$ cat src/rtl/mem_store_pkg.sv
// Shared types and helpers for the MEM-stage store unit.
package mem_store_pkg;

    typedef enum logic [1:0] {
        IDLE  = 2'd0,
        READ  = 2'd1,
        MERGE = 2'd2,
        WRITE = 2'd3
    } st_state_t;

    localparam logic SZ_WORD = 1'b0;
    localparam logic SZ_HALF = 1'b1;

    // Half-word stores need 2-byte alignment, word stores need 4-byte alignment.
    function automatic logic is_misaligned(input logic half, input logic [1:0] lsb);
        return (half == SZ_HALF) ? lsb[0] : (lsb != 2'b00);
    endfunction

endpackage

$ cat src/rtl/half_insert.sv
// Replaces one 16-bit lane of a 32-bit word; sel_hi=1 targets bits [31:16].
module half_insert (
    input  logic [31:0] word_in,
    input  logic [15:0] half_in,
    input  logic        sel_hi,
    output logic [31:0] word_out
);

    for (genvar gi = 0; gi < 2; gi++) begin : g_lane
        // Lane 1 is the upper half, lane 0 the lower half.
        logic lane_sel;
        assign lane_sel = (gi == 1) ? sel_hi : ~sel_hi;
        assign word_out[16*gi +: 16] = lane_sel ? half_in : word_in[16*gi +: 16];
    end

endmodule

$ cat src/rtl/store_half_merge.sv
// MEM-stage store unit: word stores write straight through, half-word
// stores do a read-modify-write on a memory without byte enables.
module store_half_merge
    import mem_store_pkg::*;
#(
    parameter int MEM_AW     = 16,
    parameter int BIG_ENDIAN = 0
) (
    input  logic              clk,
    input  logic              rst_n,
    input  logic              req_valid,
    input  logic              req_half,
    input  logic [31:0]       req_addr,
    input  logic [31:0]       req_data,
    output logic              busy,
    output logic              done,
    output logic              misaligned,
    output logic [MEM_AW-1:0] mem_addr,
    output logic              mem_rd_en,
    input  logic [31:0]       mem_rdata,
    output logic              mem_wr_en,
    output logic [31:0]       mem_wdata
);

    localparam logic BE_BIT = (BIG_ENDIAN != 0);

    st_state_t         state_q, state_d;
    logic [MEM_AW-1:0] addr_q, addr_d;
    logic [15:0]       data_q, data_d;
    logic              sel_hi_q, sel_hi_d;
    logic [31:0]       merge_q, merge_d;
    logic              misaligned_q, misaligned_d;

    logic              req_bad;
    logic              accept;
    logic [31:0]       inserted;

    // Only the word-address bits reach memory; the rest of the byte address is ignored.
    logic unused_addr_bits;
    assign unused_addr_bits = &{1'b0, req_addr};

    assign req_bad = is_misaligned(req_half, req_addr[1:0]);
    assign accept  = (state_q == IDLE) && req_valid && !req_bad;

    half_insert u_half_insert (
        .word_in  (mem_rdata),
        .half_in  (data_q),
        .sel_hi   (sel_hi_q),
        .word_out (inserted)
    );

    // Next-state and datapath-register updates for the store FSM.
    always_comb begin
        state_d      = state_q;
        addr_d       = addr_q;
        data_d       = data_q;
        sel_hi_d     = sel_hi_q;
        merge_d      = merge_q;
        misaligned_d = 1'b0;
        case (state_q)
            IDLE: begin
                if (req_valid) begin
                    if (req_bad) begin
                        misaligned_d = 1'b1;
                    end else begin
                        addr_d   = req_addr[MEM_AW+1:2];
                        data_d   = req_data[15:0];
                        sel_hi_d = req_addr[1] ^ BE_BIT;
                        // Word stores carry their data straight to the write cycle.
                        merge_d  = req_data;
                        state_d  = (req_half == SZ_HALF) ? READ : WRITE;
                    end
                end
            end
            READ:    state_d = MERGE;
            MERGE: begin
                merge_d = inserted;
                state_d = WRITE;
            end
            WRITE:   state_d = IDLE;
            default: state_d = IDLE;
        endcase
    end

    // State and datapath registers; reset abandons any in-flight store.
    always_ff @(posedge clk or negedge rst_n) begin
        if (!rst_n) begin
            state_q      <= IDLE;
            addr_q       <= '0;
            data_q       <= '0;
            sel_hi_q     <= 1'b0;
            merge_q      <= '0;
            misaligned_q <= 1'b0;
        end else begin
            state_q      <= state_d;
            addr_q       <= addr_d;
            data_q       <= data_d;
            sel_hi_q     <= sel_hi_d;
            merge_q      <= merge_d;
            misaligned_q <= misaligned_d;
        end
    end

    // Strobes decode directly from the state register so they are glitch-free
    // and read/write can never overlap.
    assign mem_rd_en  = (state_q == READ);
    assign mem_wr_en  = (state_q == WRITE);
    assign done       = (state_q == WRITE);
    assign misaligned = misaligned_q;
    assign busy       = (state_q != IDLE) || accept;
    assign mem_addr   = addr_q;
    assign mem_wdata  = merge_q;

endmodule

$ cat config.mk
export PLATFORM = asap7
export DESIGN_NAME = store_half_merge
export DESIGN_NICKNAME = d
export VERILOG_FILES = /design/src/rtl/mem_store_pkg.sv /design/src/rtl/half_insert.sv /design/src/rtl/store_half_merge.sv
export SDC_FILE = /design/constraint.sdc
export NUM_CORES = 1
export LEC_CHECK = 0
export BUFFER_PORTS_ARGS = -buffer_cell BUFx2_ASAP7_75t_R
export CAP_MARGIN = 10
export CORE_MARGIN = 1
export CORE_UTILIZATION = 47
export CORNER = BC
export CTS_CLUSTER_SIZE = 10
export DETAILED_ROUTE_END_ITERATION = 6
export GPL_TIMING_DRIVEN = 0
export PLACE_DENSITY = 0.77
export SLEW_MARGIN = 0
export SYNTH_ARGS = -nofsm -noshare
export SYNTH_HDL_FRONTEND = slang
export SYNTH_SLANG_ARGS = --single-unit
$ cat constraint.sdc
# times in ps, capacitances in fF
create_clock -name clk -period 160 [get_ports clk]
set_input_delay 0 -clock clk [delete_from_list [all_inputs] [get_ports clk]]
set_output_delay 0 -clock clk [all_outputs]
set_load 2 [all_outputs]
$ cat asap7_excerpts/config.mk
# Excerpt of asap7/config.mk
# The design's config.mk overrides what is set with ?=.
export DONT_USE_CELLS          = *x1p*_ASAP7* *xp*_ASAP7*
export DONT_USE_CELLS          += SDF* ICG*
export IO_PLACER_H             ?= M4
export IO_PLACER_V             ?= M5
export MIN_ROUTING_LAYER       ?= M2
export MIN_CLK_ROUTING_LAYER   ?= M4
export MAX_ROUTING_LAYER       ?= M7
$ cat asap7_excerpts/tech.lef
# Excerpt of asap7/lef/asap7_tech_1x_201209.lef
LAYER M1
  TYPE ROUTING ;
  DIRECTION VERTICAL ;
  PITCH 0.036 ;
  WIDTH 0.018 ;
END M1
LAYER M2
  TYPE ROUTING ;
  DIRECTION HORIZONTAL ;
  WIDTH 0.018 ;
  PITCH 0.045 0.036 ;
END M2
LAYER M3
  TYPE ROUTING ;
  DIRECTION VERTICAL ;
  PITCH 0.036 ;
  WIDTH 0.018 ;
END M3
LAYER M4
  TYPE ROUTING ;
  DIRECTION HORIZONTAL ;
  PITCH 0.048 ;
  WIDTH 0.024 ;
END M4
LAYER M5
  TYPE ROUTING ;
  DIRECTION VERTICAL ;
  PITCH 0.048 ;
  WIDTH 0.024 ;
END M5
LAYER M6
  TYPE ROUTING ;
  DIRECTION HORIZONTAL ;
  PITCH 0.064 ;
  WIDTH 0.032 ;
END M6
LAYER M7
  TYPE ROUTING ;
  DIRECTION VERTICAL ;
  PITCH 0.064 ;
  WIDTH 0.032 ;
  TYPE ROUTING ;
  DIRECTION VERTICAL ;
END M7
# Excerpt of asap7/lef/asap7sc7p5t_28_R_1x_220121a.lef
SITE asap7sc7p5t
  CLASS CORE ;
  SIZE 0.054 BY 0.270 ;
END asap7sc7p5t
$ cat asap7_excerpts/setRC.tcl
# Excerpt of asap7/setRC.tcl
# Resistance in kohm and capacitance in fF, per um of wire. Final timing uses extracted values instead.
set_layer_rc -layer M2 -resistance 4.62311E-02 -capacitance 1.84542E-01
set_layer_rc -layer M3 -resistance 3.63251E-02 -capacitance 1.53955E-01
set_layer_rc -layer M4 -resistance 2.03083E-02 -capacitance 1.89434E-01
set_layer_rc -layer M5 -resistance 1.93005E-02 -capacitance 1.71593E-01
set_layer_rc -layer M6 -resistance 1.18619E-02 -capacitance 1.76146E-01
set_layer_rc -layer M7 -resistance 1.25311E-02 -capacitance 1.47030E-01
set_wire_rc -signal -resistance 3.23151E-02 -capacitance 1.73323E-01
set_wire_rc -clock -resistance 5.13971E-02 -capacitance 1.44549E-01
$ cat asap7_excerpts/cells.lib
/* An excerpt, not the whole library; the values are those that the flow read. Cells: for some kinds
   of gate, the type with the most total area after synthesis of the first run. Some cells of the
   worst setup path after synthesis of the first run are included. Delay tables are given for some
   arcs of that path. Units and nominal conditions, the same in each file, are given once. Other
   cells, attributes and tables are omitted. */
/* asap7/lib/NLDM/asap7sc7p5t_AO_RVT_FF_nldm_211120.lib.gz */
library (asap7sc7p5t_AO_RVT_FF_nldm_211120) {
  delay_model : table_lookup;
  capacitive_load_unit (1,ff);
  leakage_power_unit : "1pW";
  time_unit : "1ps";
  voltage_unit : "1V";
  nom_temperature : 0;
  nom_voltage : 0.77;
  operating_conditions (PVT_0P77V_0C) {
    process : 1;
    temperature : 0;
    voltage : 0.77;
  }
  cell (AO32x1_ASAP7_75t_R) {
    area : 0.11664;
    leakage_power () {
      value : 81.0493;
    }
    pin (Y) {
      direction : output;
      function : "(A1 * A2 * A3) + (B1 * B2)";
      max_capacitance : 46.08;
    }
    pin (A1) {
      direction : input;
      capacitance : 0.555933;
    }
    pin (A2) {
      direction : input;
      capacitance : 0.469737;
    }
    pin (A3) {
      direction : input;
      capacitance : 0.517448;
    }
    pin (B1) {
      direction : input;
      capacitance : 0.485909;
    }
    pin (B2) {
      direction : input;
      capacitance : 0.443089;
    }
  }
}
/* asap7/lib/NLDM/asap7sc7p5t_OA_RVT_FF_nldm_211120.lib.gz */
library (asap7sc7p5t_OA_RVT_FF_nldm_211120) {
  cell (OA21x2_ASAP7_75t_R) {
    area : 0.10206;
    leakage_power () {
      value : 118.393;
    }
    pin (Y) {
      direction : output;
      function : "(A1 * B) + (A2 * B)";
      max_capacitance : 92.16;
    }
    pin (A1) {
      direction : input;
      capacitance : 0.618357;
    }
    pin (A2) {
      direction : input;
      capacitance : 0.64849;
    }
    pin (B) {
      direction : input;
      capacitance : 0.636321;
    }
  }
}
/* asap7/lib/NLDM/asap7sc7p5t_SIMPLE_RVT_FF_nldm_211120.lib.gz */
library (asap7sc7p5t_SIMPLE_RVT_FF_nldm_250407) {
  lu_table_template (delay_template_7x7) {
    variable_1 : input_net_transition;
    variable_2 : total_output_net_capacitance;
  }
  cell (NAND2x1_ASAP7_75t_R) {
    area : 0.08748;
    cell_leakage_power : 73.0228;
    leakage_power () {
      value : 73.0228;
    }
    pin (Y) {
      direction : output;
      function : "(!A) + (!B)";
      max_capacitance : 46.08;
    }
    pin (A) {
      direction : input;
      capacitance : 1.07898;
    }
    pin (B) {
      direction : input;
      capacitance : 1.08055;
    }
  }
  cell (NOR2x1_ASAP7_75t_R) {
    area : 0.08748;
    cell_leakage_power : 45.8729;
    leakage_power () {
      value : 45.8729;
    }
    pin (Y) {
      direction : output;
      function : "(!A * !B)";
      max_capacitance : 46.08;
    }
    pin (A) {
      direction : input;
      capacitance : 1.08944;
    }
    pin (B) {
      direction : input;
      capacitance : 1.10419;
    }
  }
  cell (OR2x2_ASAP7_75t_R) {
    area : 0.08748;
    pin (Y) {
      direction : output;
      function : "(A) + (B)";
      max_capacitance : 92.16;
      timing () {
        related_pin : "B";
        timing_sense : positive_unate;
        timing_type : combinational;
        cell_rise (delay_template_7x7) {
          index_1 ("5, 10, 20, 40, 80, 160, 320");
          index_2 ("1.44, 2.88, 5.76, 11.52, 23.04, 46.08, 92.16");
          values ( \
            "13.5232, 15.8733, 20.0137, 27.7897, 43.0677, 73.4896, 134.273", \
            "15.043, 17.3886, 21.5341, 29.3215, 44.5975, 75.0388, 135.819", \
            "17.8193, 20.1622, 24.3099, 32.0981, 47.3896, 77.8063, 138.588", \
            "21.6832, 24.0893, 28.3038, 36.1642, 51.4196, 81.8846, 142.66", \
            "26.7702, 29.2902, 33.576, 41.4152, 56.7025, 87.1543, 147.935", \
            "33.2783, 36.071, 40.5396, 48.4281, 63.6392, 94.0728, 154.962", \
            "41.3801, 44.5787, 49.4787, 57.5926, 72.8219, 103.213, 164.019" \
          );
        }
      }
    }
    pin (A) {
      direction : input;
      capacitance : 0.574119;
    }
    pin (B) {
      direction : input;
      capacitance : 0.572042;
    }
  }
}
/* asap7/lib/NLDM/asap7sc7p5t_SEQ_RVT_FF_nldm_220123.lib */
library (asap7sc7p5t_SEQ_RVT_FF_nldm_220123) {
  lu_table_template (delay_template_7x7) {
    variable_1 : input_net_transition;
    variable_2 : total_output_net_capacitance;
  }
  cell (DFFASRHQNx1_ASAP7_75t_R) {
    area : 0.37908;
    leakage_power () {
      value : 190.671;
    }
    pin (QN) {
      direction : output;
      function : "IQN";
      max_capacitance : 46.08;
      timing () {
        related_pin : "CLK";
        timing_sense : non_unate;
        timing_type : rising_edge;
        cell_fall (delay_template_7x7) {
          index_1 ("5, 10, 20, 40, 80, 160, 320");
          index_2 ("0.72, 1.44, 2.88, 5.76, 11.52, 23.04, 46.08");
          values ( \
            "36.5224, 40.4407, 46.7566, 56.3899, 71.9257, 99.6584, 153.253", \
            "38.0546, 41.9779, 48.2945, 57.9249, 73.4601, 101.169, 154.744", \
            "40.8568, 44.7739, 51.0991, 60.73, 76.2625, 103.966, 157.508", \
            "45.0069, 48.9207, 55.2367, 64.8754, 80.4174, 108.155, 161.747", \
            "50.5199, 54.4289, 60.7485, 70.3828, 85.9414, 113.695, 167.257", \
            "57.7569, 61.6462, 67.9493, 77.5765, 93.1119, 120.851, 174.49", \
            "66.8251, 70.6945, 76.9778, 86.5942, 102.135, 129.85, 183.41" \
          );
        }
      }
    }
    pin (CLK) {
      direction : input;
      capacitance : 0.503152;
    }
    pin (D) {
      direction : input;
      capacitance : 0.623429;
    }
    pin (RESETN) {
      direction : input;
      capacitance : 0.802909;
    }
    pin (SETN) {
      direction : input;
      capacitance : 1.16446;
    }
    ff (IQN,IQNN) {
      clear : "!SETN";
      clocked_on : "CLK";
      next_state : "!D";
      preset : "!RESETN";
    }
  }
}
# Yosys cells after proc, flatten, opt, wreduce, memory -nomap -nowiden
# Cells that the tools add are included.
[classes]
eq_ne = 5
shifts = 0
order_cmp = 0
mul = 0
bitwise = 1
n_mux = 13
div_mod_pow = 0
add_sub_neg = 0
reduce_logical = 11
[op_table]
columns = ["op", "n"]
rows = [
  ["32-bit two-way mux", 2],
  ["32-bit one-hot mux with 2 select lines", 1],
  ["16-bit two-way mux", 2],
  ["2-bit one-hot mux with 4 select lines", 1],
  ["2-bit two-way mux", 3],
  ["3-bit AND reduction", 2],
  ["2-bit nonzero test", 3],
  ["2-bit == test (second input constant)", 2],
  ["1-bit two-way mux", 4],
  ["2-bit inequality test (second input constant)", 2],
  ["2-bit by 1-bit == test with 1-bit output (second input constant)", 1],
  ["1-bit logical AND", 2],
  ["2-bit zero test", 1],
  ["2-bit AND reduction", 1],
  ["1-bit zero test", 1],
  ["1-bit logical OR", 1],
  ["1-bit inverter", 1],
]
[totals]
rom_bits = 0
n_memories = 0
reg_bits = 68
inputBits = 100
latchBits = 0
mem_bits_rw = 0

# Depth between registers and ports, before layout
# Gate-level depths: netlist of the first run.
[depth]
word_depth = 5
mapped_depth = 7

# Modules after synthesis
# Synthesis of the first run repeated with hierarchy kept, for this count alone.
[unflattened]
cells_unflattened = 414
area_unflattened_um2 = 58.553
[modules_own_cells]
columns = ["module", "area_per_inst_um2", "cells_each", "n_inst", "seq_area_each_um2"]
rows = [
  ["store_half_merge", 51.744, 343, 1, 25.777],
  ["half_insert", 6.809, 71, 1, 0.000],
]

# Least setup slack after synthesis of the first run
# No wires, ideal clock.
[synth_timing]
path_type = "reg2reg"
start = "register state_q[0]"
end = "register addr_q[1] (netlist: mem_addr[1])"
setup_time_ps = 14.7
required_ps = 145.3
arrival_ps = 151.5
path_buffers = 3
synth_period_minus_slack_ps = 166.2
path_stages_with_launch = 8
slack_ps = -6.2
path_cell_list = "DFFASRHQNx1 BUFx6f NAND3x2 AO211x2 BUFx6f BUFx4f OR2x2 OA21x2"
[synth_via]
elab_chain_len = 2
[synth_rtl]
columns = ["element", "line_no", "text"]
rows = [
  ["from (decl)", "store_half_merge.sv:27", "st_state_t state_q, state_d;"],
  ["from (signal assigned)", "store_half_merge.sv:95", "state_q <= state_d;"],
  ["2-bit zero test", "store_half_merge.sv:60", "case (state_q)"],
  ["3-bit AND reduction (no source line)", "-", ""],
  ["to (signal assigned)", "store_half_merge.sv:96", "addr_q <= addr_d;"],
  ["to (decl)", "store_half_merge.sv:28", "logic [MEM_AW-1:0] addr_q, addr_d;"],
]
# Every way passes these cells.
# A chain may end at the register's enable or synchronous reset.

# Worst setup path after layout of the first run
[layout_timing]
start = "register state_q[1]"
end = "output port mem_wr_en"
[layout_via]
elab_chain_len = 1
[layout_rtl]
columns = ["element", "line_no", "text"]
rows = [
  ["2-bit == test", "store_half_merge.sv:107", "assign mem_wr_en = (state_q == WRITE);"],
  ["to (decl)", "store_half_merge.sv:21", "output logic mem_wr_en,"],
]
# Every way passes these cells.

# The excerpt's cells in the synthesized netlist of the first run
[synth_cells_by_type]
columns = ["cell", "n", "area_um2"]
rows = [
  ["DFFASRHQNx1", 68, 25.777],
  ["OA21x2", 47, 4.797],
  ["NOR2x1", 51, 4.461],
  ["AO32x1", 31, 3.616],
  ["NAND2x1", 33, 2.887],
  ["OR2x2", 16, 1.400],
  ["types not in the excerpt (18)", 149, 13.209],
  ["total", 395, 56.148],
]

# Slew, load and delay along the worst setup path after synthesis of the first run
# No wires, ideal clock.
[synth_path_start]
path_type = "reg2reg"
launch_clk_at_ps = 0.0
[synth_arcs]
columns = ["cell", "arc", "edges", "in_slew_ps", "fanout", "load_cap_fF", "arc_delay_ps", "t_out_ps"]
rows = [
  ["DFFASRHQNx1", "CLK->QN", "rise->fall", 0.0, 1, 1.33, 38.3, 38.3],
  ["BUFx6f", "A->Y", "fall->fall", 18.3, 10, 10.14, 19.6, 57.9],
  ["NAND3x2", "B->Y", "fall->rise", 12.3, 2, 2.05, 12.6, 70.6],
  ["AO211x2", "C->Y", "rise->rise", 15.9, 1, 1.33, 18.9, 89.5],
  ["BUFx6f", "A->Y", "rise->rise", 9.3, 10, 9.33, 16.0, 105.5],
  ["BUFx4f", "A->Y", "rise->rise", 12.7, 10, 5.72, 16.9, 122.4],
  ["OR2x2", "B->Y", "rise->rise", 11.8, 1, 0.64, 14.2, 136.6],
  ["OA21x2", "B->Y", "rise->rise", 5.6, 1, 0.62, 14.9, 151.5],
]
[synth_capture]
arrival_ps = 151.5
required_ps = 145.3
slack_ps = -6.2

==> Flow_metrics.wiki, run 1 <==
{| class="wikitable"
! Metric !! Value
|-
| Result of the run || finished with violations
|-
| Failing checks || hold timing, setup timing
|-
| Unrepaired setup endpoints after global routing || true
|-
| Logic depth of the worst register-to-register path || 7
|-
| Fill cell count || roughly 540
|-
| Horizontal extent of the die || about 13 microns
|-
| Clock tree from TritonCTS || built
|-
| Wire length after detailed routing || 1700 microns
|-
| #FFs+latches synth || 68
|-
| Standard cell with the maximum stage delay on the critical path || DFFASRHQNx1_ASAP7_75t_R
|-
| Syn Std Cell Area || 56.1 sq um
|-
| Final worst slack || -24.2 ps
|-
| P_leak || 48.6 nW
|-
| Arrival @ worst endpoint || around 180 ps
|-
| Worst path cell trace || BUFx6f, BUFx6f, BUFx6f, BUFx12f, NOR2x2, BUFx3, BUFx6f
|-
| Area delta synth->final || 59.3%
|-
| Final setup skew || 2.62 ps
|-
| Area fraction in and, or, nand and nor cells after synthesis || 17.2%
|-
| Antenna Diode Count || 0
|-
| End point of the critical path || mem_wr_en
|-
| DRC viols || 0
|-
| Largest area contributor in the netlist || DFFASRHQNx1_ASAP7_75t_R
|-
| Worst endpoint required time || 160 ps
|-
| Final setup violating endpoints || 70
|-
| Clock period minus final worst setup slack || 184 ps
|-
| Reg2Reg Launch Point || state_q[1]
|-
| Insertion delay of the later-clocked pin in the worst-skew pair || about 46 ps
|-
| Count of different cell masters after synthesis || 24
|-
| Clock transition time at the flip-flop clock pins of the worst setup and hold paths || roughly 18 ps
|-
| Yosys warning count || 1
|-
| Most common cell after layout, fill and taps aside || BUFx2_ASAP7_75t_R
|-
| Root Buffer || BUFx4_ASAP7_75t_R
|-
| Clock sink total || 68
|-
| Crit Path Max Fanout || 3
|-
| Cts bufs inserted || 9
|-
| Cell types with the largest area share after synthesis || DFFASRHQNx1_ASAP7_75t_R 46%, OA21x2_ASAP7_75t_R 8.5%, OAI22x1_ASAP7_75t_R 8.0%
|-
| Top library cells by usage in the layout, fill and taps aside || 325 x BUFx2_ASAP7_75t_R, 68 x DFFASRHQNx1_ASAP7_75t_R, 68 x TIEHIx1_ASAP7_75t_R
|-
| Synthesized instance count || between 300 and 400
|-
| Full die area || between 150 and 200 sq um
|-
| Synth Flop Type || DFFASRHQNx1_ASAP7_75t_R
|-
| Total placed instance area || between 70 and 80 sq um
|-
| Wire length on M3 || 847 microns
|-
| Number of cells in the design after placement || 680
|-
| CP Capture Type || output pin
|-
| Count of boundary I/O pins || about 150
|-
| Setup slack, reg-to-reg || -24 ps
|-
| Maximum clock rate || 5430 MHz
|-
| Fraction of synthesis flops using an asynchronous set or reset pin || 100%
|-
| Largest family of logic cells by synthesized area || compound AO/OA/AOI/OAI gates
|-
| Relative slew slack || 23.0%
|-
| Maximum number of pins on one net before global-route repair || 69
|-
| Share of the yosys chip area belonging to registers || 45.9%
|-
| Number of nets in the final layout || 900
|-
| Share of the synthesized area in compound gates (AO/OA/AOI/OAI) || 27.6%
|-
| Peak supply drop || about 22 mV
|-
| Via count of the first global-routing pass || 5,168
|-
| Class of the tightest hold or removal check || in2async
|-
| Antenna Violating Nets Remaining || 0
|-
| Slowest cell delay on critical path || 45 ps
|-
| Wire length on M4 || 215 microns
|-
| Maximum clock path buffer count || 2
|-
| Per-cell via count in the routed design || 6.38
|-
| Post-route cell area || ~89 sq um
|-
| Die span in y || 12.9 microns
|-
| Avg Synthesized Cell Area || 0.142 sq um
|-
| Setup CP Type || reg2out
|-
| Final cell count without fillers || 884
|-
| Share of final-layout standard cells stronger than drive strength 1 || 56.3%
|-
| Synth top area share || 45.9%
|-
| Max-slew violation count || 0
|-
| # port buffers || 138
|-
| Element type at the critical path start || flip-flop
|-
| Routed len/inst || 1.92 microns
|-
| H-tree depth || 3
|-
| Effective utilization at floorplan || 47.9%
|-
| Final period utilization || 115%
|-
| First-pass GRT wire length || approximately 2500 microns
|-
| Number of rows created at floorplan || 40
|-
| Area share of fa/ha/maj cells after synthesis || 0%
|-
| Final weighted congestion in routability-driven placement || 0.583
|-
| Launch point of the critical path || state_q[1]
|-
| DPL Wire Length || 1060 microns
|-
| Number of hold violations in the final report || 5
|-
| TritonRoute pass-1 iters || 4
|-
| Xor and xnor fraction of the mapped netlist area || 0%
|-
| Tot GR Track Use || 11.8%
|-
| Overall via count from detail_route || 5,639
|-
| Actual transition at the worst max-transition pin || ~250 ps
|-
| DRC marker count from the first detailed-route iteration || around 80
|-
| CP most frequent cell || BUFx6f_ASAP7_75t_R
|-
| Pwr dens || 49,700 nW/um^2
|-
| Grt ovf || 0
|-
| Max-cap violations || 0
|-
| Placeable core area || roughly 120 sq um
|-
| M2 layer wirelength in the final routing || 533 microns
|-
| Terminus of the critical flop-to-flop path || mem_addr[8]
|-
| Worst hold-check slack || -9.53 ps
|}
==> flip-flops by register name, summed over array words and instances (netlist names) <==
name / flops
misaligned: 1
mem_addr: 16
data_q: 16
sel_hi_q: 1
state_q: 2
mem_wdata: 32
==> stage by stage <==
step / utilization [%] / power [mW] / worst slack [ps] / TNS [ps]
6_report: 76.3 / 4.45 / -24.2 / -1219
5_1_grt: 76.3 / 4.58 / -29.0 / -1431
4_1_cts: 73.4 / 4.34 / -25.8 / -1475
3_5_place_dp: 61.1 / 3.59 / -17.4 / -840
3_3_place_gp: 61.1 / 3.56 / -15.0 / -674
2_1_floorplan: - / 3.05 / -4.85 / -142
==> area by class of cell <==
class | count | area, sq um | area share, %
clock buffers | 15 | 1.88 | 2.10
well taps | 80 | 2.33 | 2.61
tie cells | 68 | 2.97 | 3.32
multi-input cells | 241 | 25.5 | 28.6
plain buffers | 31 | 3.98 | 4.45
flip-flops and latches | 68 | 25.8 | 28.8
repair buffers | 328 | 24.6 | 27.5
inverters | 53 | 2.33 | 2.61
==> cells in the mapped netlist (2+ instances only) <==
cell type and count:
OR2x2_ASAP7_75t_R 16, BUFx2_ASAP7_75t_R 19, NAND2x1_ASAP7_75t_R 33, OA21x2_ASAP7_75t_R 47, INVx1_ASAP7_75t_R 53, AO21x1_ASAP7_75t_R 17
NOR2x1_ASAP7_75t_R 51, AO32x1_ASAP7_75t_R 31, BUFx3_ASAP7_75t_R 6, OAI22x1_ASAP7_75t_R 31, AND2x2_ASAP7_75t_R 5, BUFx6f_ASAP7_75t_R 5
BUFx4f_ASAP7_75t_R 2, DFFASRHQNx1_ASAP7_75t_R 68, AO211x2_ASAP7_75t_R 2
==> critical path, delay by kind of cell (launching register included) <==
family                 cells  cell delay [ps]
buffers and inverters      6               81
DFF                        1               45
and+or+nand+nor            1                9
==> timing repair <==
item	in CTS	in global routing
endpoints found under the setup margin	69	70
pin swaps	3	3
hold buffers	142	35
gates cloned	1	0
setup buffers	9	3
gates resized for setup	31	13
hold endpoints to repair	67	35
==> power breakdown <==
group / switching [mW] / leakage, nW / internal [mW] / total, mW
sequential: 0.187 / 8.31 / 1.15 / 1.34
combinational: 1.29 / 38.8 / 1.31 / 2.60
clock: 0.223 / 1.53 / 0.289 / 0.513
total: 1.70 / 48.6 / 2.75 / 4.45
==> worst min path at each step <==
stage	start	to	slack, ps	cells after the start
after floorplan	rst_n	data_q[0]	-17	0
after global routing	mem_rdata[19]	mem_wdata[19]	-0.4	5
after global placement	req_data[31]	mem_wdata[31]	17	3
final	rst_n	mem_addr[15]	-10	1
after detailed placement	req_data[28]	mem_wdata[28]	17	3
after CTS	req_data[22]	mem_wdata[22]	-8	5
==> routing by layer <==
layer,up-vias,track usage (%),share of wire [%]
M7,-,0,0
M2,2916,25.3,31
M1,2075,-,-
M3,523,24.3,50
M6,0,0,0
M4,125,3.29,13
M5,0,5.27,6.1
==> cell families (layout without fill, tap and decap cells) <==
kind of cell	after synthesis	in the layout
flip-flops	68	68
AO/OA/AOI/OAI	133	133
other	1	68
AND/OR/NAND/NOR	108	108
buffers and inverters	85	427
Power figures use the tool's default switching activity.
==> run 2: changes to the inputs <==
--- a/config.mk
+++ b/config.mk
@@ -8,13 +8,16 @@
 export BUFFER_PORTS_ARGS = -buffer_cell BUFx2_ASAP7_75t_R
 export CAP_MARGIN = 10
 export CORE_MARGIN = 1
-export CORE_UTILIZATION = 47
+export CORE_UTILIZATION = 48
 export CORNER = BC
+export CTS_BUF_LIST = BUFx2_ASAP7_75t_R
 export CTS_CLUSTER_SIZE = 10
 export DETAILED_ROUTE_END_ITERATION = 6
 export GPL_TIMING_DRIVEN = 0
-export PLACE_DENSITY = 0.77
+export PLACE_DENSITY = 0.78
 export SLEW_MARGIN = 0
 export SYNTH_ARGS = -nofsm -noshare
 export SYNTH_HDL_FRONTEND = slang
+export SYNTH_HIERARCHICAL = 1
+export SYNTH_MINIMUM_KEEP_SIZE = 0
 export SYNTH_SLANG_ARGS = --single-unit
==> run 2 against run 1 <==
The run still ends with hold timing, setup timing unresolved; cell count rose by 2.3%; clock-buffer cell count fell by 5; clock power fell by 35%; worst hold slack improved by 9.3 ps; via count rose by 6.8%; sequential power fell by 12%; flip-flop and latch count did not move; wire length rose by 11%; critical endpoint is now mem_wdata[20]; largest cell class unchanged.
==> Flow_metrics.wiki, run 2 <==
{| class="wikitable"
! Metric !! Value
|-
| Via count of the first global-routing pass || 5,658 (+9.5%)
|-
| Wire length on M3 || 936 microns (+11%)
|-
| Crit Path Max Fanout || 8 (+5)
|-
| Count of boundary I/O pins || 153 (unchanged)
|-
| Horizontal extent of the die || 13.0 microns (+0.89%)
|-
| Clock tree from TritonCTS || built
|-
| DRC viols || 0 (unchanged)
|-
| Share of total power in the clock network || 7.3% (-4.2 points)
|-
| Post-route cell area || 93.7 sq um (+4.8%)
|-
| Full die area || 170 sq um (+1.8%)
|-
| Total placed instance area || 74.5 sq um (+3.9%)
|-
| Placeable core area || 119 sq um (+1.5%)
|-
| Yosys warning count || 33 (+32)
|-
| Maximum clock rate || 5410 MHz (-0.34%)
|-
| Synth Flop Type || DFFASRHQNx1_ASAP7_75t_R
|-
| # port buffers || 138 (unchanged)
|-
| Fraction of power spent switching nets || 37.6% (-0.68 points)
|-
| Root Buffer || BUFx2_ASAP7_75t_R
|-
| Arrival @ worst endpoint || 218 ps (+34 ps)
|-
| CP Capture Type || flip-flop
|-
| Number of hold violations in the final report || 1 (-4)
|-
| Antenna Diode Count || 0 (unchanged)
|-
| Cell types with the largest area share after synthesis || DFFASRHQNx1_ASAP7_75t_R 44%, AND2x2_ASAP7_75t_R 7.5%, AO31x2_ASAP7_75t_R 6.4%
|-
| #FFs+latches synth || 68 (unchanged)
|-
| Wire length on M4 || 288 microns (+34%)
|-
| TritonRoute pass-1 iters || 4 (unchanged)
|-
| Synth top area share || 44.0% (-1.9 points)
|-
| Reg2Reg Launch Point || sel_hi_q
|-
| Unrepaired setup endpoints after global routing || true
|-
| Final worst slack || -24.8 ps (-0.631 ps)
|-
| Most common cell after layout, fill and taps aside || BUFx2_ASAP7_75t_R
|-
| M2 layer wirelength in the final routing || 541 microns (+1.5%)
|-
| Synthesized instance count || 414 (+4.8%)
|-
| Area delta synth->final || 60.1%
|-
| Clock sink total || 68 (unchanged)
|-
| Element type at the critical path start || flip-flop
|-
| DRC marker count from the first detailed-route iteration || 126 (+54%)
|-
| Relative slew slack || 23.2% (+0.27 points)
|-
| Max-cap violations || 0 (unchanged)
|-
| DPL Wire Length || 1150 microns (+8.3%)
|-
| Peak supply drop || 23.0 mV (+2.8%)
|-
| Final weighted congestion in routability-driven placement || 0.561 (-3.9%)
|-
| Setup slack, reg-to-reg || -25 ps (about the same)
|-
| Power share of the combinational group || 67.0% (+8.6 points)
|-
| Final setup violating endpoints || 67 (-4.3%)
|-
| Power consumption || 4.57 mW (+2.6%)
|-
| Class of the tightest hold or removal check || in2async
|-
| Max-slew violation count || 0 (unchanged)
|-
| Largest area contributor in the netlist || DFFASRHQNx1_ASAP7_75t_R
|-
| First-pass GRT wire length || 2810 microns (+12%)
|-
| Avg Synthesized Cell Area || 0.141 sq um (-0.50%)
|-
| Tot GR Track Use || 13.3% (+1.4 points)
|-
| Result of the run || finished with violations
|-
| Final period utilization || 115% (+0.39 points)
|-
| Effective utilization at floorplan || 49.2% (+1.3 points)
|-
| Failing checks || hold timing, setup timing
|-
| Final setup skew || 4.78 ps (+2.16 ps)
|-
| Fraction of synthesis flops using an asynchronous set or reset pin || 100% (unchanged)
|-
| Wire length after detailed routing || 1890 microns (+11%)
|-
| Setup CP Type || reg2reg
|-
| Seq pwr share || 25.7% (-4.4 points)
|-
| Syn Std Cell Area || 58.6 sq um (+4.3%)
|-
| Actual transition at the worst max-transition pin || 246 ps (-0.865 ps)
|-
| Uppermost layer routed || M5
|-
| Insertion delay of the later-clocked pin in the worst-skew pair || 48 ps (+2 ps)
|-
| Routed len/inst || 2.09 microns (+8.7%)
|-
| Most common library cells after synthesis || 69 x INVx1_ASAP7_75t_R, 68 x DFFASRHQNx1_ASAP7_75t_R, 50 x AND2x2_ASAP7_75t_R, 34 x AO21x1_ASAP7_75t_R, 32 x AND3x1_ASAP7_75t_R
|-
| Clock transition time at the flip-flop clock pins of the worst setup and hold paths || 26 ps (+8 ps)
|-
| Count of different cell masters after synthesis || 26 (+8.3%)
|-
| P_leak || 52.8 nW (+8.6%)
|-
| Max FFs per register || 32 (unchanged)
|-
| Die span in y || 13.0 microns (+0.89%)
|-
| Per-cell via count in the routed design || 6.66 (+4.4%)
|-
| Share of final-layout standard cells stronger than drive strength 1 || 63.8% (+7.5 points)
|-
| Top library cells by usage in the layout, fill and taps aside || 323 x BUFx2_ASAP7_75t_R, 68 x DFFASRHQNx1_ASAP7_75t_R, 68 x TIEHIx1_ASAP7_75t_R
|-
| Worst hold-check slack || -0.187 ps (+9.34 ps)
|-
| Overall via count from detail_route || 6,021 (+6.8%)
|-
| Number of rows created at floorplan || 40 (unchanged)
|-
| Terminus of the critical flop-to-flop path || mem_wdata[20]
|-
| Maximum number of pins on one net before global-route repair || 69 (unchanged)
|-
| Net switching power || 1.72 mW (+0.83%)
|-
| Share of the yosys chip area belonging to registers || 44.0% (-1.9 points)
|-
| Logic depth of the worst register-to-register path || 7 (unchanged)
|-
| Count leader, synth || INVx1_ASAP7_75t_R
|-
| Worst endpoint required time || 193 ps (+33 ps)
|-
| H-tree depth || 3 (unchanged)
|-
| Pwr dens || 48,700 nW/um^2 (-2.0%)
|-
| Fin Setup TNS || -1062 ps (+157 ps)
|-
| Antenna Violating Nets Remaining || 0 (unchanged)
|-
| Maximum clock path buffer count || 2 (unchanged)
|-
| Number of nets in the final layout || 920 (+2.2%)
|-
| Clock period minus final worst setup slack || 185 ps (+0.631 ps)
|-
| Grt ovf || 0 (unchanged)
|-
| Cts bufs inserted || 9 (unchanged)
|-
| Internal power contribution || 2.85 mW (+3.8%)
|}
==> run 2: cell types whose count changed after synthesis, moves of 17 or more <==
| cell | delta |
|---|---|
| AO21x2_ASAP7_75t_R | +29 |
| AND3x1_ASAP7_75t_R | +31 |
| AO32x1_ASAP7_75t_R | -31 |
| AND2x2_ASAP7_75t_R | +45 |
| OAI22x1_ASAP7_75t_R | -31 |
| AO21x1_ASAP7_75t_R | +17 |
| OA21x2_ASAP7_75t_R | -45 |
| NAND2x1_ASAP7_75t_R | -30 |
| NOR2x1_ASAP7_75t_R | -50 |
==> run 2: area by class of cell <==
cell class,instances,area [sq um]
Buffer,33,3.95
Clock buffer,10,0.729
Clock inverter,5,0.365
Fill cell,470,25.3
Inverter,72,3.34
Multi-Input combinational cell,238,28.5
Sequential cell,68,25.8
Tap cell,80,2.33
Tie cell,68,2.97
Timing Repair Buffer,330,25.7
==> run 2: layer usage <==
| layer | GRT usage [%] | up-vias |
|---|---|---|
| M3 | 27.4 | 627 |
| M4 | 3.50 | 118 |
| M6 | 0 | 0 |
| M7 | 0 | - |
| M1 | - | 2161 |
| M5 | 5.66 | 0 |
| M2 | 28.6 | 3115 |
==> run 2: kinds of logic after synthesis <==
family	Yosys count	synth area share, %
buffers and inverters	107	11.1
flip-flops	68	44.0
other	1	0.0747
AND/OR/NAND/NOR	104	15.9
AO/OA/AOI/OAI	134	28.9
==> run 2: power groups by stage <==
stage	sequential [mW]	clock [mW]	combinational (mW)
after floorplan	1.18	0	1.94
after global placement	1.18	0	2.44
after detailed placement	1.19	0	2.46
after CTS	1.17	0.334	2.94
after global routing	1.19	0.353	3.16
final	1.18	0.334	3.06
==> run 2: worst max-delay path by stage <==
stage | from | endpoint | slack, ps
floorplan | sel_hi_q | mem_wdata[31] | -5
global placement | state_q[0] | sel_hi_q | -15
detailed placement | state_q[0] | sel_hi_q | -16
CTS | state_q[0] | busy | -21
global route | state_q[0] | busy | -27
finish | sel_hi_q | mem_wdata[20] | -25
==> run 2: critical path: stages, from the launching register on <==
cell and delay (ps):
DFFASRHQNx1_ASAP7_75t_R 53, INVx3_ASAP7_75t_R 21, INVx5_ASAP7_75t_R 17, BUFx6f_ASAP7_75t_R 16
AO21x2_ASAP7_75t_R 15, AND2x4_ASAP7_75t_R 13, AO31x2_ASAP7_75t_R 17, AO22x2_ASAP7_75t_R 16
==> run 2: metrics by stage <==
step,setup slack (ps),utilization (%),cells
detailed placement,-16.1,62.6,699
floorplan,-4.72,-,481
CTS,-20.6,76.9,885
global route,-26.8,78.8,904
finish,-24.8,78.8,904
global placement,-15.5,62.6,699
==> run 2: what timing repair did <==
action	in CTS	in global routing
gates resized for setup	88	25
endpoints found under the setup margin	65	69
endpoints found under the hold margin	67	18
setup buffers	16	3
gates cloned	7	1
hold buffers	148	18
pin swaps	29	12
==> run 3: changes to the inputs <==
--- a/config.mk
+++ b/config.mk
@@ -14,7 +14,7 @@
 export CTS_CLUSTER_SIZE = 10
 export DETAILED_ROUTE_END_ITERATION = 6
 export GPL_TIMING_DRIVEN = 0
-export PLACE_DENSITY = 0.78
+export PLACE_DENSITY = 0.8
 export SLEW_MARGIN = 0
 export SYNTH_ARGS = -nofsm -noshare
 export SYNTH_HDL_FRONTEND = slang
==> run 3 against run 2 <==
The run ends with setup timing unresolved; worst setup slack got worse by 0.37 ps; flip-flop and latch count unchanged; combinational power about the same; cell count increased by 0.22%; first-iteration DRC count increased by 18%; die area unchanged; largest power group unchanged; global-route usage decreased by 0.11 points; largest cell class unchanged; sequential share of layout area increased by 0.069 points; fmax decreased by 0.20%; total power about the same; utilization decreased by 0.20 points.
==> Flow_metrics.wiki, run 3 (same netlist as run 2, synthesis figures left out) <==
{| class="wikitable"
! Metric !! Value
|-
| Grt ovf || 0 (unchanged)
|-
| Via count of the first global-routing pass || 5,632 (-0.46%)
|-
| Placeable core area || 119 sq um (unchanged)
|-
| H-tree depth || 3 (unchanged)
|-
| Final setup skew || 4.18 ps (-0.600 ps)
|-
| Die span in y || 13.0 microns (unchanged)
|-
| CP Capture Type || flip-flop
|-
| Relative slew slack || 26.2% (+3.0 points)
|-
| Effective utilization at floorplan || 49.2% (unchanged)
|-
| Largest delay share family, worst path || flip-flops
|-
| Worst endpoint required time || 194 ps (about the same)
|-
| First-pass GRT wire length || 2800 microns (-0.29%)
|-
| Standard cell with the maximum stage delay on the critical path || DFFASRHQNx1_ASAP7_75t_R
|-
| Maximum clock rate || 5400 MHz (-0.20%)
|-
| Antenna Violating Nets Remaining || 0 (unchanged)
|-
| TritonRoute pass-1 iters || 4 (unchanged)
|-
| Final period utilization || 116% (+0.23 points)
|-
| Number of hold violations in the final report || 0 (-1)
|-
| Failing checks || setup timing
|-
| Worst path cell trace || INVx3, BUFx6f, AND2x4, AO21x2, AND2x2, AO31x2, AO22x1
|-
| Final setup violating endpoints || 69 (+3.0%)
|-
| Count of boundary I/O pins || 153 (unchanged)
|-
| Wire length after detailed routing || 2030 microns (+7.4%)
|-
| Routed len/inst || 2.24 microns (+7.2%)
|-
| Arrival @ worst endpoint || 219 ps (about the same)
|-
| Area used by sequential logic in the layout || 25.8 sq um (unchanged)
|-
| Most common cell after layout, fill and taps aside || BUFx2_ASAP7_75t_R
|-
| Clock tree from TritonCTS || built
|-
| DRC marker count from the first detailed-route iteration || 149 (+18%)
|-
| Slowest cell delay on critical path || 52 ps (about the same)
|-
| Reg2Reg Launch Point || sel_hi_q
|-
| Clock sink total || 68 (unchanged)
|-
| Fill cell count || 455 (-3.2%)
|-
| Element type at the critical path start || flip-flop
|-
| Cts bufs inserted || 9 (unchanged)
|-
| Clock period minus final worst setup slack || 185 ps (+0.370 ps)
|-
| Share of final-layout standard cells stronger than drive strength 1 || 63.9% (+0.088 points)
|-
| Power consumption || 4.57 mW (about the same)
|-
| Maximum clock path buffer count || 2 (unchanged)
|-
| Number of nets in the final layout || 921 (+0.11%)
|-
| Setup slack, reg-to-reg || -25 ps (about the same)
|-
| Pwr dens || 48,900 nW/um^2 (+0.34%)
|-
| Peak supply drop || 22.3 mV (-3.3%)
|-
| Result of the run || finished with violations
|-
| Max-slew violation count || 0 (unchanged)
|-
| Crit Path Max Fanout || 8 (unchanged)
|-
| Top library cells by usage in the layout, fill and taps aside || 326 x BUFx2_ASAP7_75t_R, 68 x INVx1_ASAP7_75t_R, 68 x DFFASRHQNx1_ASAP7_75t_R, 68 x TIEHIx1_ASAP7_75t_R, 34 x AO21x1_ASAP7_75t_R
|-
| Max FFs per register || 32 (unchanged)
|-
| Final worst slack || -25.2 ps (-0.370 ps)
|-
| Setup CP Type || reg2reg
|-
| Hold path depth || 5
|-
| P_leak || 52.4 nW (-0.81%)
|-
| Maximum number of pins on one net before global-route repair || 69 (unchanged)
|-
| Logic depth of the worst register-to-register path || 7 (unchanged)
|-
| Number of rows created at floorplan || 40 (unchanged)
|-
| Overall via count from detail_route || 6,161 (+2.3%)
|-
| Root Buffer || BUFx2_ASAP7_75t_R
|-
| Unrepaired setup endpoints after global routing || true
|-
| Post-route cell area || 93.5 sq um (-0.25%)
|-
| Class of the tightest hold or removal check || in2reg
|-
| Actual transition at the worst max-transition pin || 236 ps (-9.53 ps)
|-
| Endpoint of the worst hold-timing path || mem_wdata[16]
|-
| Full die area || 170 sq um (unchanged)
|-
| DPL Wire Length || 1160 microns (+0.66%)
|-
| Clock transition time at the flip-flop clock pins of the worst setup and hold paths || 25 ps (about the same)
|-
| Insertion delay of the later-clocked pin in the worst-skew pair || 48 ps (about the same)
|-
| Total placed instance area || 74.5 sq um (unchanged)
|-
| DRC viols || 0 (unchanged)
|-
| Terminus of the critical flop-to-flop path || mem_wdata[16]
|-
| Startpoint of the most critical hold path || req_data[16]
|-
| # port buffers || 138 (unchanged)
|-
| Buffers and inverters on the worst path || 2 (-1)
|-
| Per-cell via count in the routed design || 6.80 (+2.1%)
|-
| Final weighted congestion in routability-driven placement || 0.559 (-0.34%)
|-
| Area delta synth->final || 59.7%
|-
| Tot GR Track Use || 13.2% (-0.11 points)
|-
| Horizontal extent of the die || 13.0 microns (unchanged)
|-
| Max-cap violations || 0 (unchanged)
|-
| Antenna Diode Count || 0 (unchanged)
|-
| Multi-input gate area in the final layout || 28.2 sq um (-1.2%)
|}
-- run 3: changes by cell type in the layout (fill, tap and decap cells not counted) --
cell | before | now
AND2x2_ASAP7_75t_R | 16 | 22
AND2x4_ASAP7_75t_R | 34 | 28
BUFx2_ASAP7_75t_R | 323 | 326
INVx4_ASAP7_75t_R | 2 | 0
AO22x1_ASAP7_75t_R | 9 | 8
AO22x2_ASAP7_75t_R | 7 | 8
BUFx3_ASAP7_75t_R | 17 | 16
BUFx4f_ASAP7_75t_R | 1 | 2
INVx1_ASAP7_75t_R | 67 | 68
INVx2_ASAP7_75t_R | 4 | 5
INVx3_ASAP7_75t_R | 2 | 1
-- run 3: worst max path at each step --
stage	startpoint	endpoint	depth (start not counted)
after floorplan	sel_hi_q	mem_wdata[31]	7
after CTS	sel_hi_q	mem_wdata[30]	7
after global routing	sel_hi_q	mem_wdata[30]	7
final	sel_hi_q	mem_wdata[16]	7
after detailed placement	state_q[0]	data_q[6]	5
after global placement	state_q[0]	data_q[6]	5
-- run 3: worst min-delay path, stage by stage --
cell and delay, ps:
BUFx2_ASAP7_75t_R 10, BUFx2_ASAP7_75t_R 12, BUFx2_ASAP7_75t_R 13, AO31x2_ASAP7_75t_R 13, AO22x1_ASAP7_75t_R 13
-- run 3: per-stage QoR --
stage / instances / TNS [ps] / hold slack, ps / setup slack [ps] / utilization (%)
2_1_floorplan: 481 / -91.2 / -16.9 / -4.72 / -
3_3_place_gp: 699 / -585 / 17.6 / -12.3 / 62.6
3_5_place_dp: 699 / -635 / 18.1 / -13.5 / 62.6
4_1_cts: 878 / -606 / -0.680 / -18.0 / 75.7
5_1_grt: 906 / -1310 / -0.107 / -27.3 / 78.6
6_report: 906 / -1105 / 1.08 / -25.2 / 78.6
-- run 3: final cells by class --
type | instances | area share, %
Inverter | 72 | 3.56
Tap cell | 80 | 2.50
Clock inverter | 4 | 0.250
Timing Repair Buffer | 330 | 27.3
Buffer | 34 | 4.55
Clock buffer | 12 | 0.936
Sequential cell | 68 | 27.6
Multi-Input combinational cell | 238 | 30.2
Tie cell | 68 | 3.18
-- run 3: timing repair --
| action | 4_1_cts | 5_1_grt |
|---|---|---|
| cloned | 6 | 2 |
| endpoints found under the setup margin | 65 | 66 |
| gates resized for setup | 72 | 30 |
| setup buffers | 10 | 8 |
| hold endpoints to repair | 67 | 18 |
| pin swaps | 19 | 21 |
| hold buffers | 147 | 19 |
-- run 3: per-layer routing --
metal  track usage [%]  up-vias  wire (microns)
M1                   -     2164               -
M2                27.8     3170             537
M3                27.9      708            1030
M4                3.33      119             330
M5                5.34        0             129
M6                   0        0               0
M7                   0        -               0
-- run 3: where the power goes --
group / internal [mW] / switching, mW
Sequential: 1.07 / 0.107
Clock: 0.106 / 0.228
Combinational: 1.67 / 1.39
